## src/rtl/sipo_pkg.sv

```systemverilog
// sipo_pkg -- shared definitions for the serial-in/parallel-out deserializer.
//   state_t       : FSM encoding (IDLE, SHIFT, PARITY)
//   WIDTH_DEFAULT : default data word width
//   WIDTH_MIN/MAX : legal range of WIDTH
package sipo_pkg;

  typedef enum logic [1:0] {
    IDLE   = 2'd0,
    SHIFT  = 2'd1,
    PARITY = 2'd2
  } state_t;

  localparam int unsigned WIDTH_DEFAULT = 4;
  localparam int unsigned WIDTH_MIN     = 2;
  localparam int unsigned WIDTH_MAX     = 32;

endpackage

```

## src/rtl/sipo_deser_if.sv

```systemverilog
// sipo_deser_if -- word output handshake of the deserializer.
//   dout       : deserialized word (master -> slave)
//   dout_valid : holding register contains an unconsumed word (master -> slave)
//   dout_ready : consumer accepts dout (slave -> master)
// Modports: master (deserializer side), slave (consumer side).
interface sipo_deser_if
  import sipo_pkg::*;
#(
  parameter int unsigned WIDTH = WIDTH_DEFAULT
) ();

  logic [WIDTH-1:0] dout;
  logic             dout_valid;
  logic             dout_ready;

  modport master (
    output dout,
    output dout_valid,
    input  dout_ready
  );

  modport slave (
    input  dout,
    input  dout_valid,
    output dout_ready
  );

endinterface

```

## src/rtl/sipo_hold_reg.sv

```systemverilog
// sipo_hold_reg -- output holding register with valid/ready handshake and
// sticky overrun detection.
//   clk        : rising-edge clock
//   clear_n    : synchronous active-low reset
//   flush      : clears the overrun flag (held word is untouched)
//   load       : a completed word is presented on din this cycle
//   din        : completed word
//   ready      : consumer accepts dout
//   dout       : held word
//   dout_valid : held word not yet consumed
//   overrun    : sticky, a completed word was dropped
module sipo_hold_reg
  import sipo_pkg::*;
#(
  parameter int unsigned WIDTH = WIDTH_DEFAULT
) (
  input  logic             clk,
  input  logic             clear_n,
  input  logic             flush,
  input  logic             load,
  input  logic [WIDTH-1:0] din,
  input  logic             ready,
  output logic [WIDTH-1:0] dout,
  output logic             dout_valid,
  output logic             overrun
);

  logic accept;
  logic drop;

  // A new word is taken if the register is empty or drained on this edge.
  assign accept = load && (!dout_valid || ready);
  assign drop   = load && dout_valid && !ready;

  always_ff @(posedge clk) begin
    if (!clear_n) begin
      dout       <= '0;
      dout_valid <= 1'b0;
      overrun    <= 1'b0;
    end else begin
      if (accept) begin
        dout       <= din;
        dout_valid <= 1'b1;
      end else if (dout_valid && ready) begin
        dout_valid <= 1'b0;
      end

      if (flush)
        overrun <= 1'b0;
      else if (drop)
        overrun <= 1'b1;
    end
  end

endmodule

```

## src/rtl/sipo_deser.sv

```systemverilog
// sipo_deser -- serial-in/parallel-out deserializer, LSB first.
//   clk        : rising-edge clock (only clock)
//   clear_n    : synchronous active-low reset
//   sin        : serial data bit, sampled when sin_en=1
//   sin_en     : bit strobe
//   flush      : abort partial word, clear overrun/parity_err
//   busy       : partial word in progress
//   overrun    : sticky, a completed word was dropped
//   parity_err : sticky, parity mismatch (constant 0 without parity)
//   out        : sipo_deser_if.master (dout, dout_valid, dout_ready)
// Parameter WIDTH: data word width, legal range 2..32.
// Macro SIPO_DESER_PARITY_EN: each frame carries one trailing even-parity bit.
module sipo_deser
  import sipo_pkg::*;
#(
  parameter int unsigned WIDTH = WIDTH_DEFAULT
) (
  input  logic         clk,
  input  logic         clear_n,
  input  logic         sin,
  input  logic         sin_en,
  input  logic         flush,
  output logic         busy,
  output logic         overrun,
  output logic         parity_err,
  sipo_deser_if.master out
);

  localparam int unsigned CW = $clog2(WIDTH + 1);

  state_t           state, state_nxt;
  logic [CW-1:0]    count, count_nxt;
  logic [WIDTH-1:0] sr, sr_nxt;
  logic [WIDTH-1:0] shifted;
  logic [WIDTH-1:0] word;
  logic             load;
`ifdef SIPO_DESER_PARITY_EN
  logic             pe_set;
`endif

  // New bit enters at the MSB; after WIDTH bits the first one sits at bit 0.
  assign shifted = {sin, sr[WIDTH-1:1]};

  always_ff @(posedge clk) begin
    if (!clear_n) begin
      state <= IDLE;
      count <= '0;
      sr    <= '0;
    end else begin
      state <= state_nxt;
      count <= count_nxt;
      sr    <= sr_nxt;
    end
  end

  always_comb begin
    state_nxt = state;
    count_nxt = count;
    sr_nxt    = sr;
    load      = 1'b0;
    word      = shifted;
`ifdef SIPO_DESER_PARITY_EN
    pe_set    = 1'b0;
`endif
    if (flush) begin
      state_nxt = IDLE;
      count_nxt = '0;
      sr_nxt    = '0;
    end else if (sin_en) begin
      unique case (state)
        IDLE: begin
          sr_nxt    = shifted;
          count_nxt = CW'(1);
          state_nxt = SHIFT;
        end
        SHIFT: begin
          sr_nxt = shifted;
          if (count == CW'(WIDTH - 1)) begin
`ifdef SIPO_DESER_PARITY_EN
            count_nxt = CW'(WIDTH);
            state_nxt = PARITY;
`else
            count_nxt = '0;
            state_nxt = IDLE;
            load      = 1'b1;
`endif
          end else begin
            count_nxt = count + CW'(1);
          end
        end
`ifdef SIPO_DESER_PARITY_EN
        PARITY: begin
          // Data is already fully aligned in sr; sin is the parity bit.
          word      = sr;
          load      = 1'b1;
          pe_set    = ((^sr) != sin);
          count_nxt = '0;
          state_nxt = IDLE;
        end
`endif
        default: begin
          count_nxt = '0;
          sr_nxt    = '0;
          state_nxt = IDLE;
        end
      endcase
    end
  end

  assign busy = (state != IDLE);

`ifdef SIPO_DESER_PARITY_EN
  always_ff @(posedge clk) begin
    if (!clear_n || flush)
      parity_err <= 1'b0;
    else if (pe_set)
      parity_err <= 1'b1;
  end
`else
  assign parity_err = 1'b0;
`endif

  sipo_hold_reg #(
    .WIDTH (WIDTH)
  ) u_hold (
    .clk        (clk),
    .clear_n    (clear_n),
    .flush      (flush),
    .load       (load),
    .din        (word),
    .ready      (out.dout_ready),
    .dout       (out.dout),
    .dout_valid (out.dout_valid),
    .overrun    (overrun)
  );

endmodule

```

## src/flat_wrapper.sv

```systemverilog
// flat-port wrapper written by rule: the top's interface ports become plain ports
module sipo_deser_flat import sipo_pkg::*;
#(
  parameter int unsigned WIDTH = WIDTH_DEFAULT
)
  (clk, clear_n, sin, sin_en, flush, busy, overrun, parity_err, out_dout, out_dout_valid, out_dout_ready);
  sipo_deser_if #(.WIDTH(WIDTH)) out_i ();
  input  logic clk;
  input  logic clear_n;
  input  logic sin;
  input  logic sin_en;
  input  logic flush;
  output logic busy;
  output logic overrun;
  output logic parity_err;
  output wire logic [$bits(out_i.dout)-1:0] out_dout;
  output wire logic [$bits(out_i.dout_valid)-1:0] out_dout_valid;
  input wire logic [$bits(out_i.dout_ready)-1:0] out_dout_ready;
  assign out_dout = out_i.dout;
  assign out_dout_valid = out_i.dout_valid;
  assign out_i.dout_ready = out_dout_ready;
  sipo_deser #(.WIDTH(WIDTH)) u_core (.clk(clk), .clear_n(clear_n), .sin(sin), .sin_en(sin_en), .flush(flush), .busy(busy), .overrun(overrun), .parity_err(parity_err), .out(out_i));
endmodule
```

## config.mk

```make
export PLATFORM = asap7
export DESIGN_NAME = sipo_deser_flat
export DESIGN_NICKNAME = d
export VERILOG_FILES = /design/src/rtl/sipo_pkg.sv /design/src/rtl/sipo_deser_if.sv /design/src/rtl/sipo_hold_reg.sv /design/src/rtl/sipo_deser.sv /design/src/flat_wrapper.sv
export SDC_FILE = /design/constraint.sdc
export NUM_CORES = 1
export LEC_CHECK = 0
export BUFFER_PORTS_ARGS = -buffer_cell BUFx2_ASAP7_75t_R
export CORE_ASPECT_RATIO = 1.1
export CORE_MARGIN = 3
export CORE_UTILIZATION = 25
export CORNER = TC
export CTS_BUF_LIST = BUFx4_ASAP7_75t_R BUFx8_ASAP7_75t_R
export DETAILED_ROUTE_END_ITERATION = 10
export PLACE_DENSITY_LB_ADDON = 0.12
export RECOVER_POWER = 25
export SLEW_MARGIN = 20
export SYNTH_ARGS = -nofsm -noshare
export SYNTH_HDL_FRONTEND = slang
export SYNTH_SLANG_ARGS = --single-unit
```

## constraint.sdc

```tcl
# times in ps, capacitances in fF
create_clock -name clk -period 460 [get_ports clk]
set_input_delay 46 -clock clk [delete_from_list [all_inputs] [get_ports clk]]
set_output_delay 46 -clock clk [all_outputs]
set_load 0.5 [all_outputs]
```

==> out/metrics.yaml, run 1 <==
synth:
  avgSynthCellArea_um2: 0.1213
  yosysSeqAreaShare: 0.4736
  synth.top_cell.area_share: 0.4736
  synthArstFlopShare: 0
  synth.net_count: 72
  syn_inst: 66
  synth_flop_cell: "DFFHQNx1"
  ys_seq_elements: 13
  synth_area_um2: 8.004
  ys_warn_count: 1
  synth.distinct_cells: 18
  synthTopCellsByArea: "DFFHQNx1 (47%), OA211x2 (13%), INVx1 (9.3%), OR3x1 (6.6%), AND3x1 (3.3%)"
  synth_top_area_cell: "DFFHQNx1"
sta:
  slew_violations: 0
  slew_headroom: 0.7582
  clock_skew_ps: 1.844
  rsz0062_at_grt: "no"
  worst_pin_slew_ps: 77.39
  timing.final.crit_share: 0.5137
  finalSetupViolations: 0
  finalSetupTns_ps: 0
  fin_crit_ps: 236.3
  finalHoldViolCount: 0
  fin_hold_ws_ps: 22.58
  maxClockFrequency_ghz: 4.232
hold_path:
  hp-class: "in -> reg"
final_layout:
  num-fill-cells: 157
  nNetsFinal: 86
  layout-drive-gt1-share: 0.3671
  mostFrequentLayoutCell: "INVx1"
  final_area_um2: 10.28
  area_growth_pct: 28.42
  diodes: 0
  final_cell_mix: "INVx1 (17), DFFHQNx1 (13), BUFx2 (12), OA211x2 (9), OR3x1 (6)"
clocking:
  cts_root_buf: "BUFx4"
  path_clk_slew_ps: 18
  cts_resized: 0
  cts_hold_repair.buffers: 0
  cts_tree: "built"
  cts_sinks: 13
  clk_latency_ps: 49
  clockBufferDepth: 2
  cts_setup_buffers: 0
  numCtsBuffers: 3
  h-tree-depth: 1
routing:
  drt-vias-per-instance: 4.686
  drt_iter0_drc: 5
  dr.pass1.iters: 2
  wl_um: 159
  wl_per_cell_um: 1.314
  vias: 567
  postRouteAntennaNets: 0
  post-route-drc-count: 0
floorplanning:
  die_h_um: 11.94
  num_rows: 21
  ios: 14
  fp.dieArea_um2: 136.0
  start_util: 0.2641
  core-area_um2: 30.31
  die_w_um: 11.40
place:
  port_buffers: 12
  dpl_cell_area_um2: 9.871
  hpwl_um: 132.5
  finalWeightedCongestion: 0.4325
setup_path:
  crit_type: "reg -> reg"
  cp-start-kind: "flip-flop"
  cp_slowest_cell: "OR5x1"
  critical_path_buf_inv_count: 0
  required_ps: 504
  crit_fanout: 7
  path_delay_family: "simple AND/OR/NAND/NOR gates"
  crit_chain: "OR2x2 -> OR5x1 -> OR3x1 -> OA211x2"
  cp.arrival_ps: 280
  cp-end-kind: "flip-flop"
  max_stage_delay_ps: 67
global_routing:
  grt_pass1_wl_um: 240
  grt_use_total: 0.01482
  grt_max_degree: 12
  grt-ovfl-total: 0
  grt_pass1_vias: 511
power_and_ir_drop:
  p_per_area_nw_per_um2: 6325
  p_leak_uw: 0.008671
  vdd_drop_max_mv: 2.630
status:
  status: "complete, no violations"
job:
  cap_viol_max_count: 0
cell families (layout without fill, tap and decap cells):
logic type | Yosys count | count (layout) | synth area share
DFF | 13 | 13 | 0.4736
and+or+nand+nor | 18 | 18 | 0.2040
buffers and inverters | 20 | 33 | 0.1220
other | 1 | 1 | 0.005464
AOI/OAI and AO/OA | 14 | 14 | 0.1949
where the power goes:
part / switching, uW / total (uW) / internal, uW
Combinational: 2.14 / 4.01 / 1.86
Sequential: 0.445 / 34.5 / 34.1
Clock: 11.0 / 26.5 / 15.6
Total: 13.5 / 65.0 / 51.5
path summary, 6_finish.rpt:
check	slack, ps	depth (start not counted)	startpoint	end
worst min-delay path	23	2	clear_n	u_core.u_hold.dout_valid$_SDFFE_PN0P_
worst max-delay path	224	4	u_core.count[0]$_SDFFE_PP0P_	u_core.u_hold.dout[1]$_SDFFE_PN0P_
worst max register to register	224	4	u_core.count[0]$_SDFFE_PP0P_	u_core.u_hold.dout[1]$_SDFFE_PN0P_
worst min register to register	53	1	u_core.u_hold.overrun$_SDFFE_PP0P_	u_core.u_hold.overrun$_SDFFE_PP0P_
cells in the mapped netlist (2+ instances only):
library cell,n
NOR2x1,2
BUFx2,2
AO21x1,2
NAND2x1,3
INVx1,17
DFFHQNx1,13
OA211x2,9
AND3x1,3
OR3x1,6
cell type report:
type                       instances  area, um^2  share of cell area
clock buffer                       4      0.4082             0.03972
inverter                          17      0.7436             0.07234
multi-input combinational         32       3.193              0.3106
sequential                        13       3.791              0.3688
tap                               42       1.225              0.1191
tie                                1     0.04374            0.004255
timing repair buffer              12      0.8748             0.08511
through the flow:
| step | total power (uW) | util | worst slack (ps) | cells |
|---|---|---|---|---|
| 2_1_floorplan | 38.40 | - | 235.9 | 66 |
| 3_3_place_gp | 39.75 | 0.3256 | 215.1 | 117 |
| 3_5_place_dp | 39.71 | 0.3256 | 212.8 | 117 |
| 4_1_cts | 65.54 | 0.3391 | 224.3 | 121 |
| 5_1_grt | 67.20 | 0.3391 | 218.9 | 121 |
| 6_report | 65.02 | 0.3391 | 223.7 | 121 |
sequential cells by signal, summed over array words and instances, names as in the netlist:
signal and cells:
u_core.u_hold.dout 4, u_core.u_hold.dout_valid 1, u_core.state 1, u_core.count 3, u_core.sr 3, u_core.u_hold.overrun 1
routing by layer:
layer | track usage | vias to the layer above | routed length [um]
M1 | - | 240 | -
M2 | 0.03048 | 295 | 70
M3 | 0.02410 | 22 | 63
M4 | 0.01022 | 10 | 14
M5 | 0.008759 | 0 | 11
M6 | 0 | 0 | 0
M7 | 0 | - | 0
No activity file was read; power rests on OpenSTA's default activity.
==> run 2: changes to the inputs <==
Settings changed: ABC_AREA set to 1.
Clock period 460 ps to 231 ps, I/O delays scaled along.
==> run 2 against run 1 <==
  * Via count grew 2.8%
  * Routed wire length grew 13%
  * Clock-buffer cell count is the same
  * Register-to-register slack lost 180 ps
  * Hold slack lost 19 ps
  * Sequential cell count is the same
  * Final area grew 20%
  * Critical endpoint is now busy
==> out/metrics.yaml, run 2 <==
status:
  status: "complete, no violations"  # unchanged
global_routing:
  grt_pass1_vias: 597  # was 511
  grt-ovfl-total: 0  # unchanged
  grt_pass1_wl_um: 309  # was 240 um
  grt_use_total: 0.01622  # was 0.01482
  grt_max_degree: 9  # was 12
routing:
  postRouteAntennaNets: 0  # unchanged
  vias: 583  # was 567
  post-route-drc-count: 0  # unchanged
  dr.pass1.iters: 3  # was 2
  wl_per_cell_um: 1.353  # was 1.314 um
  drt-vias-per-instance: 4.383  # was 4.686
  wl_um: 180  # was 159 um
  drt_iter0_drc: 2  # was 5
floorplanning:
  core-area_um2: 37.22  # was 30.31 um^2
  fp.dieArea_um2: 151.9  # was 136.0 um^2
  die_w_um: 12.03  # was 11.40 um
  die_h_um: 12.63  # was 11.94 um
  num_rows: 23  # was 21
  ios: 14  # unchanged
  start_util: 0.2683  # was 0.2641
synth:
  ys_warn_count: 1  # unchanged
  syn_inst: 72  # was 66
  synth_top_area_cell: "DFFHQNx1"  # unchanged
  synth_most_common_cell: "DFFHQNx1"  # was INVx1
  synthTopCellsByArea: "DFFHQNx1 (38%), OA21x2 (10%), NAND3x1 (6.4%), OAI21x1 (5.8%), INVx1 (5.3%)"  # was DFFHQNx1 (47%), OA211x2 (13%), INVx1 (9.3%), OR3x1 (6.6%), AND3x1 (3.3%)
  avgSynthCellArea_um2: 0.1387  # was 0.1213 um^2
  synth.top_cell.area_share: 0.3796  # was 0.4736
  synth_flop_cell: "DFFHQNx1"  # unchanged
  yosysSeqAreaShare: 0.3796  # was 0.4736
  synthArstFlopShare: 0  # unchanged
  synth.distinct_cells: 21  # was 18
  synth.net_count: 78  # was 72
  synth_commonest_cells: "DFFHQNx1 (13), INVx1 (12), OA21x2 (10), NOR2x1 (6), OAI21x1 (5)"  # was INVx1 (17), DFFHQNx1 (13), OA211x2 (9), OR3x1 (6)
  ys_seq_elements: 13  # unchanged
  synth_area_um2: 9.987  # was 8.004 um^2
sta:
  slew_violations: 0  # unchanged
  worst_pin_slew_ps: 78.16  # was 77.39 ps
  maxClockFrequency_ghz: 5.027
  slew_headroom: 0.7558  # was 0.7582
  fin_hold_ws_ps: 3.169  # was 22.58 ps
  clock_skew_ps: 1.604  # was 1.844 ps
  fin_crit_ps: 198.9
  timing.final.crit_share: 0.8611
  finalSetupTns_ps: 0  # unchanged
  rsz0062_at_grt: "no"  # unchanged
  finalSetupViolations: 0  # unchanged
  finalHoldViolCount: 0  # unchanged
final_layout:
  post-route-util: 0.3306  # was 0.3391
  nNetsFinal: 94  # was 86
  regMostFlops: "u_core.u_hold.dout"  # unchanged
  largest_register_ffs: 4  # unchanged
  num-fill-cells: 184  # was 157
  final_cell_mix: "INVx1 (13), BUFx2 (13), DFFHQNx1 (13), OA21x2 (10), NOR2x1 (6)"  # was INVx1 (17), DFFHQNx1 (13), BUFx2 (12), OA211x2 (9), OR3x1 (6)
  diodes: 0  # unchanged
  top_regs: "u_core.u_hold.dout (4), u_core.count (3), u_core.sr (3)"  # unchanged
  fin_cells: 133  # was 121
  layout-drive-gt1-share: 0.4253  # was 0.3671
  area_growth_pct: 23.22  # was 28.42%
clocking:
  clockBufferDepth: 2  # unchanged
  h-tree-depth: 1  # unchanged
  cts_root_buf: "BUFx4"  # unchanged
  numCtsBuffers: 3  # unchanged
  cts_setup_buffers: 0  # unchanged
  cts_sinks: 13  # unchanged
  clk_latency_ps: 49  # about the same
  cts_tree: "built"  # unchanged
  path_clk_slew_ps: 18  # about the same
  cts_resized: 0  # unchanged
power_and_ir_drop:
  clkPwrFrac: 0.396  # was 0.408
  p_int_uw: 103.5  # was 51.46 uW
  switching_share: 0.2267  # was 0.2083
  p_leak_uw: 0.01005  # was 0.008671 uW
  vdd_drop_max_mv: 2.381  # was 2.630 mV
  p_per_area_nw_per_um2: 10880  # was 6325 nW/um^2
  power_frac_seq: 0.517  # was 0.531
  switchingPower_uw: 30.35  # was 13.55 uW
  combPwrFrac: 0.087  # was 0.062
  total_power_uw: 133.9  # was 65.02 uW
job:
  cap_viol_max_count: 0  # unchanged
setup_path:
  cp-start-kind: "flip-flop"  # unchanged
  cp.arrival_ps: 176  # was 280 ps
  cp_slowest_cell: "DFFHQNx1"  # was OR5x1
  required_ps: 208  # was 504 ps
  critical_path_buf_inv_count: 2  # was 0
  crit_type: "reg -> out"  # was reg -> reg
  max_stage_delay_ps: 84  # was 67 ps
  cp-end-kind: "primary output"  # was flip-flop
  path_delay_family: "flip-flops"  # was simple AND/OR/NAND/NOR gates
  crit_chain: "INVx4 -> BUFx2"  # was OR2x2 -> OR5x1 -> OR3x1 -> OA211x2
  crit_fanout: 5  # was 7
place:
  port_buffers: 12  # unchanged
  hpwl_um: 150.9  # was 132.5 um
  post-place-cells: 128  # was 117
  finalWeightedCongestion: 0.4610  # was 0.4325
hold_path:
  hp-class: "in -> reg"  # unchanged
==> run 2: changes by cell type in the layout (fill, tap and decap cells not counted), sizes merged, moves of 4 or more <==
cell and delta:
OAI21 +5, OA21 +9, OA211 -8, NOR2 +5, NAND3 +5, OR3 -4
==> run 2: cell type report <==
cell class	instances	area [um^2]	area share
tie	1	0.04374	0.003555
timing repair buffer	13	0.9477	0.07701
inverter	16	0.8894	0.07227
tap	46	1.341	0.1090
clock buffer	4	0.4082	0.03318
sequential	13	3.791	0.3081
multi-input combinational	40	4.884	0.3969
==> run 2: logic make-up (layout without fill, tap and decap cells) <==
kind of cell | Yosys count | after routing | share of synthesized area
simple gates | 20 | 20 | 0.2701
buf+inv | 18 | 33 | 0.1270
flops | 13 | 13 | 0.3796
other cells | 1 | 1 | 0.004380
compound gates | 20 | 20 | 0.2190
==> run 2: tightest hold or removal path, cell delays in order <==
cell     delay (ps)
BUFx2            18
NAND3x1          15
AOI21x1           9
==> run 2: per-stage QoR <==
step                      instance area (um^2)  worst slack, ps
after CTS                                12.35            29.48
after floorplan                          9.987            56.04
after global routing                     12.31            24.01
after global placement                   11.87            43.52
after detailed placement                 11.87            45.14
final                                    12.31            32.08
==> run 2: repair_timing <==
| action | CTS | global route |
|---|---|---|
| hold endpoints to repair | 5 | 0 |
| setup endpoints to repair | 0 | 0 |
| hold buffers | 1 | 0 |
==> run 2: path summary, 6_finish.rpt <==
kind	startpoint	endpoint	slack [ps]	cells past startpoint
min reg2reg	u_core.u_hold.dout[3]$_SDFFE_PN0P_	u_core.u_hold.dout[3]$_SDFFE_PN0P_	64	3
max	u_core.state[0]$_SDFFE_PP0P_	busy	32	2
min	sin	u_core.u_hold.dout[3]$_SDFFE_PN0P_	3	3
max reg2reg	u_core.state[0]$_SDFFE_PP0P_	u_core.u_hold.overrun$_SDFFE_PP0P_	48	4
==> run 2: layer usage <==
metal	track usage	routed length [um]	vias up
M1	-	-	253
M2	0.03714	83	297
M3	0.02347	64	26
M4	0.01339	24	7
M5	0.006801	8	0
M6	0	0	0
M7	0	0	-
==> run 2: power groups by stage <==
stage | Sequential [uW] | Clock [uW] | Combinational (uW)
after global placement | 71.6 | 0 | 11.9
after CTS | 69.1 | 54.5 | 12.1
after global routing | 69.1 | 56.5 | 12.4
final | 69.2 | 53.1 | 11.6
after floorplan | 71.5 | 0 | 9.87
after detailed placement | 71.6 | 0 | 11.7
==> run 3: changes to the inputs <==
Settings changed: PLACE_DENSITY_LB_ADDON 0.12 to unset.
==> run 3 against run 2 <==
  * Fmax fell by 1.1%
  * Clock skew rose by 0.37 ps
  * Clock power fell by 11%
  * Largest cell class unchanged
  * Largest power group unchanged
==> out/metrics.yaml, run 3 (synthesis gave the netlist of run 2 again) <==
sta:
  worst_pin_slew_ps: 82.87  # was 78.16 ps
  slew_violations: 0  # unchanged
  finalSetupViolations: 0  # unchanged
  finalSetupTns_ps: 0  # unchanged
  fin_crit_ps: 201.2  # was 198.9 ps
  timing.final.crit_share: 0.8709  # was 0.8611
  maxClockFrequency_ghz: 4.971  # was 5.027 GHz
  finalHoldViolCount: 0  # unchanged
  slew_headroom: 0.7410  # was 0.7558
  rsz0062_at_grt: "no"  # unchanged
  clock_skew_ps: 1.977  # was 1.604 ps
clocking:
  clockBufferDepth: 2  # unchanged
  cts_root_buf: "BUFx4"  # unchanged
  cts_sinks: 13  # unchanged
  h-tree-depth: 1  # unchanged
  path_clk_slew_ps: 18  # about the same
  cts_tree: "built"  # unchanged
  numCtsBuffers: 3  # unchanged
  cts_setup_buffers: 0  # unchanged
  clk_latency_ps: 49  # about the same
floorplanning:
  core-area_um2: 37.22  # unchanged
  num_rows: 23  # unchanged
  start_util: 0.2683  # unchanged
  die_h_um: 12.63  # unchanged
  die_w_um: 12.03  # unchanged
  ios: 14  # unchanged
  fp.dieArea_um2: 151.9  # unchanged
routing:
  wl_m3_um: 66  # was 64 um
  postRouteAntennaNets: 0  # unchanged
  wl_per_cell_um: 1.256  # was 1.353 um
  drt_iter0_drc: 1  # was 2
  vias: 590  # was 583
  dr.pass1.iters: 4  # was 3
  post-route-drc-count: 0  # unchanged
  wl_um: 167  # was 180 um
  m4_wirelength_um: 22  # was 24 um
  drt-vias-per-instance: 4.436  # was 4.383
  wl_m2_um: 68  # was 83 um
final_layout:
  top_regs: "u_core.u_hold.dout (4), u_core.count (3), u_core.sr (3)"  # unchanged
  diodes: 0  # unchanged
  fin_cells: 133  # unchanged
  area_growth_pct: 22.78  # was 23.22%
  largest_register_ffs: 4  # unchanged
  final_cell_mix: "INVx1 (13), BUFx2 (13), DFFHQNx1 (13), OA21x2 (10), NOR2x1 (6)"  # unchanged
  regMostFlops: "u_core.u_hold.dout"  # unchanged
  layout-drive-gt1-share: 0.4253  # unchanged
  nNetsFinal: 94  # unchanged
hold_path:
  hp-class: "in -> reg"  # unchanged
  holdPathStages: 3  # unchanged
global_routing:
  grt_pass1_wl_um: 282  # was 309 um
  grt-ovfl-total: 0  # unchanged
  grt_pass1_vias: 592  # was 597
  grt_use_total: 0.01454  # was 0.01622
  grt_max_degree: 9  # unchanged
setup_path:
  rr_worst_depth: 4  # unchanged
  crit_chain: "INVx4 -> BUFx2"  # unchanged
  crit_type: "reg -> out"  # unchanged
  required_ps: 208  # about the same
  cp-end-kind: "primary output"  # unchanged
  crit_fanout: 5  # unchanged
  cp.arrival_ps: 178  # was 176 ps
  max_stage_delay_ps: 86  # was 84 ps
  cp-start-kind: "flip-flop"  # unchanged
  cp_slowest_cell: "DFFHQNx1"  # unchanged
status:
  status: "complete, no violations"  # unchanged
power_and_ir_drop:
  p_per_area_nw_per_um2: 10440  # was 10880 nW/um^2
  switchingPower_uw: 31.04  # was 30.35 uW
  p_int_uw: 96.98  # was 103.5 uW
  p_leak_uw: 0.009980  # was 0.01005 uW
  switching_share: 0.2425  # was 0.2267
  vdd_drop_max_mv: 2.451  # was 2.381 mV
  combPwrFrac: 0.090  # was 0.087
  clkPwrFrac: 0.370  # was 0.396
  power_frac_seq: 0.540  # was 0.517
place:
  hpwl_um: 145.4  # was 150.9 um
  finalWeightedCongestion: 0.4566  # was 0.4610
  post-place-cells: 128  # unchanged
  port_buffers: 12  # unchanged
job:
  cap_viol_max_count: 0  # unchanged
run 3: path summary, 6_finish.rpt:
| path | startpoint | endpoint | slack, ps |
|---|---|---|---|
| worst max-delay path | u_core.state[0]$_SDFFE_PP0P_ | busy | 30 |
| worst min-delay path | sin | u_core.u_hold.dout[3]$_SDFFE_PN0P_ | 3 |
| worst max register to register | u_core.state[0]$_SDFFE_PP0P_ | u_core.u_hold.overrun$_SDFFE_PP0P_ | 46 |
| worst min register to register | u_core.u_hold.dout[0]$_SDFFE_PN0P_ | u_core.u_hold.dout[0]$_SDFFE_PN0P_ | 63 |
run 3: timing repair:
action | CTS | global route
endpoints found under the hold margin | 5 | 0
hold buffers | 1 | 0
resized for setup | 0 | 0
run 3: critical path, delay by kind of cell (launching register included):
| kind | cells | cell delay, ps |
|---|---|---|
| buffers and inverters | 2 | 43 |
| flip-flops | 1 | 86 |
run 3: layout make-up:
type	instances	area, um^2
Fill cell	198	24.96
Multi-Input combinational cell	40	4.884
Sequential cell	13	3.791
Tap cell	46	1.341
Timing Repair Buffer	13	0.9477
Inverter	16	0.8894
Clock buffer	3	0.3062
Clock inverter	1	0.05832
Tie cell	1	0.04374
run 3: routing by layer:
layer	global-route usage	share of wire	up-vias
M7	0	0	-
M6	0	0	0
M5	0.007586	0.054	0
M4	0.01339	0.13	7
M3	0.02386	0.40	18
M2	0.02766	0.41	312
M1	-	-	253
run 3: stage by stage:
stage	utilization	setup WS, ps	cell area [um^2]	hold WS (ps)	power [uW]
after floorplan	-	56.04	9.987	25.83	81.35
after global placement	0.3188	45.61	11.87	50.41	83.19
after detailed placement	0.3188	45.60	11.87	50.05	83.28
after CTS	0.3306	29.14	12.31	2.604	129.3
after global routing	0.3294	22.03	12.26	4.231	131.7
final	0.3294	29.83	12.26	3.274	128.0
run 3: power groups by stage:
stage | Combinational [uW] | Sequential [uW] | Clock [uW]
2_1_floorplan | 9.87 | 71.5 | 0
3_3_place_gp | 11.6 | 71.6 | 0
3_5_place_dp | 11.7 | 71.6 | 0
4_1_cts | 11.9 | 69.1 | 48.2
5_1_grt | 12.3 | 69.2 | 50.2
6_report | 11.5 | 69.2 | 47.3
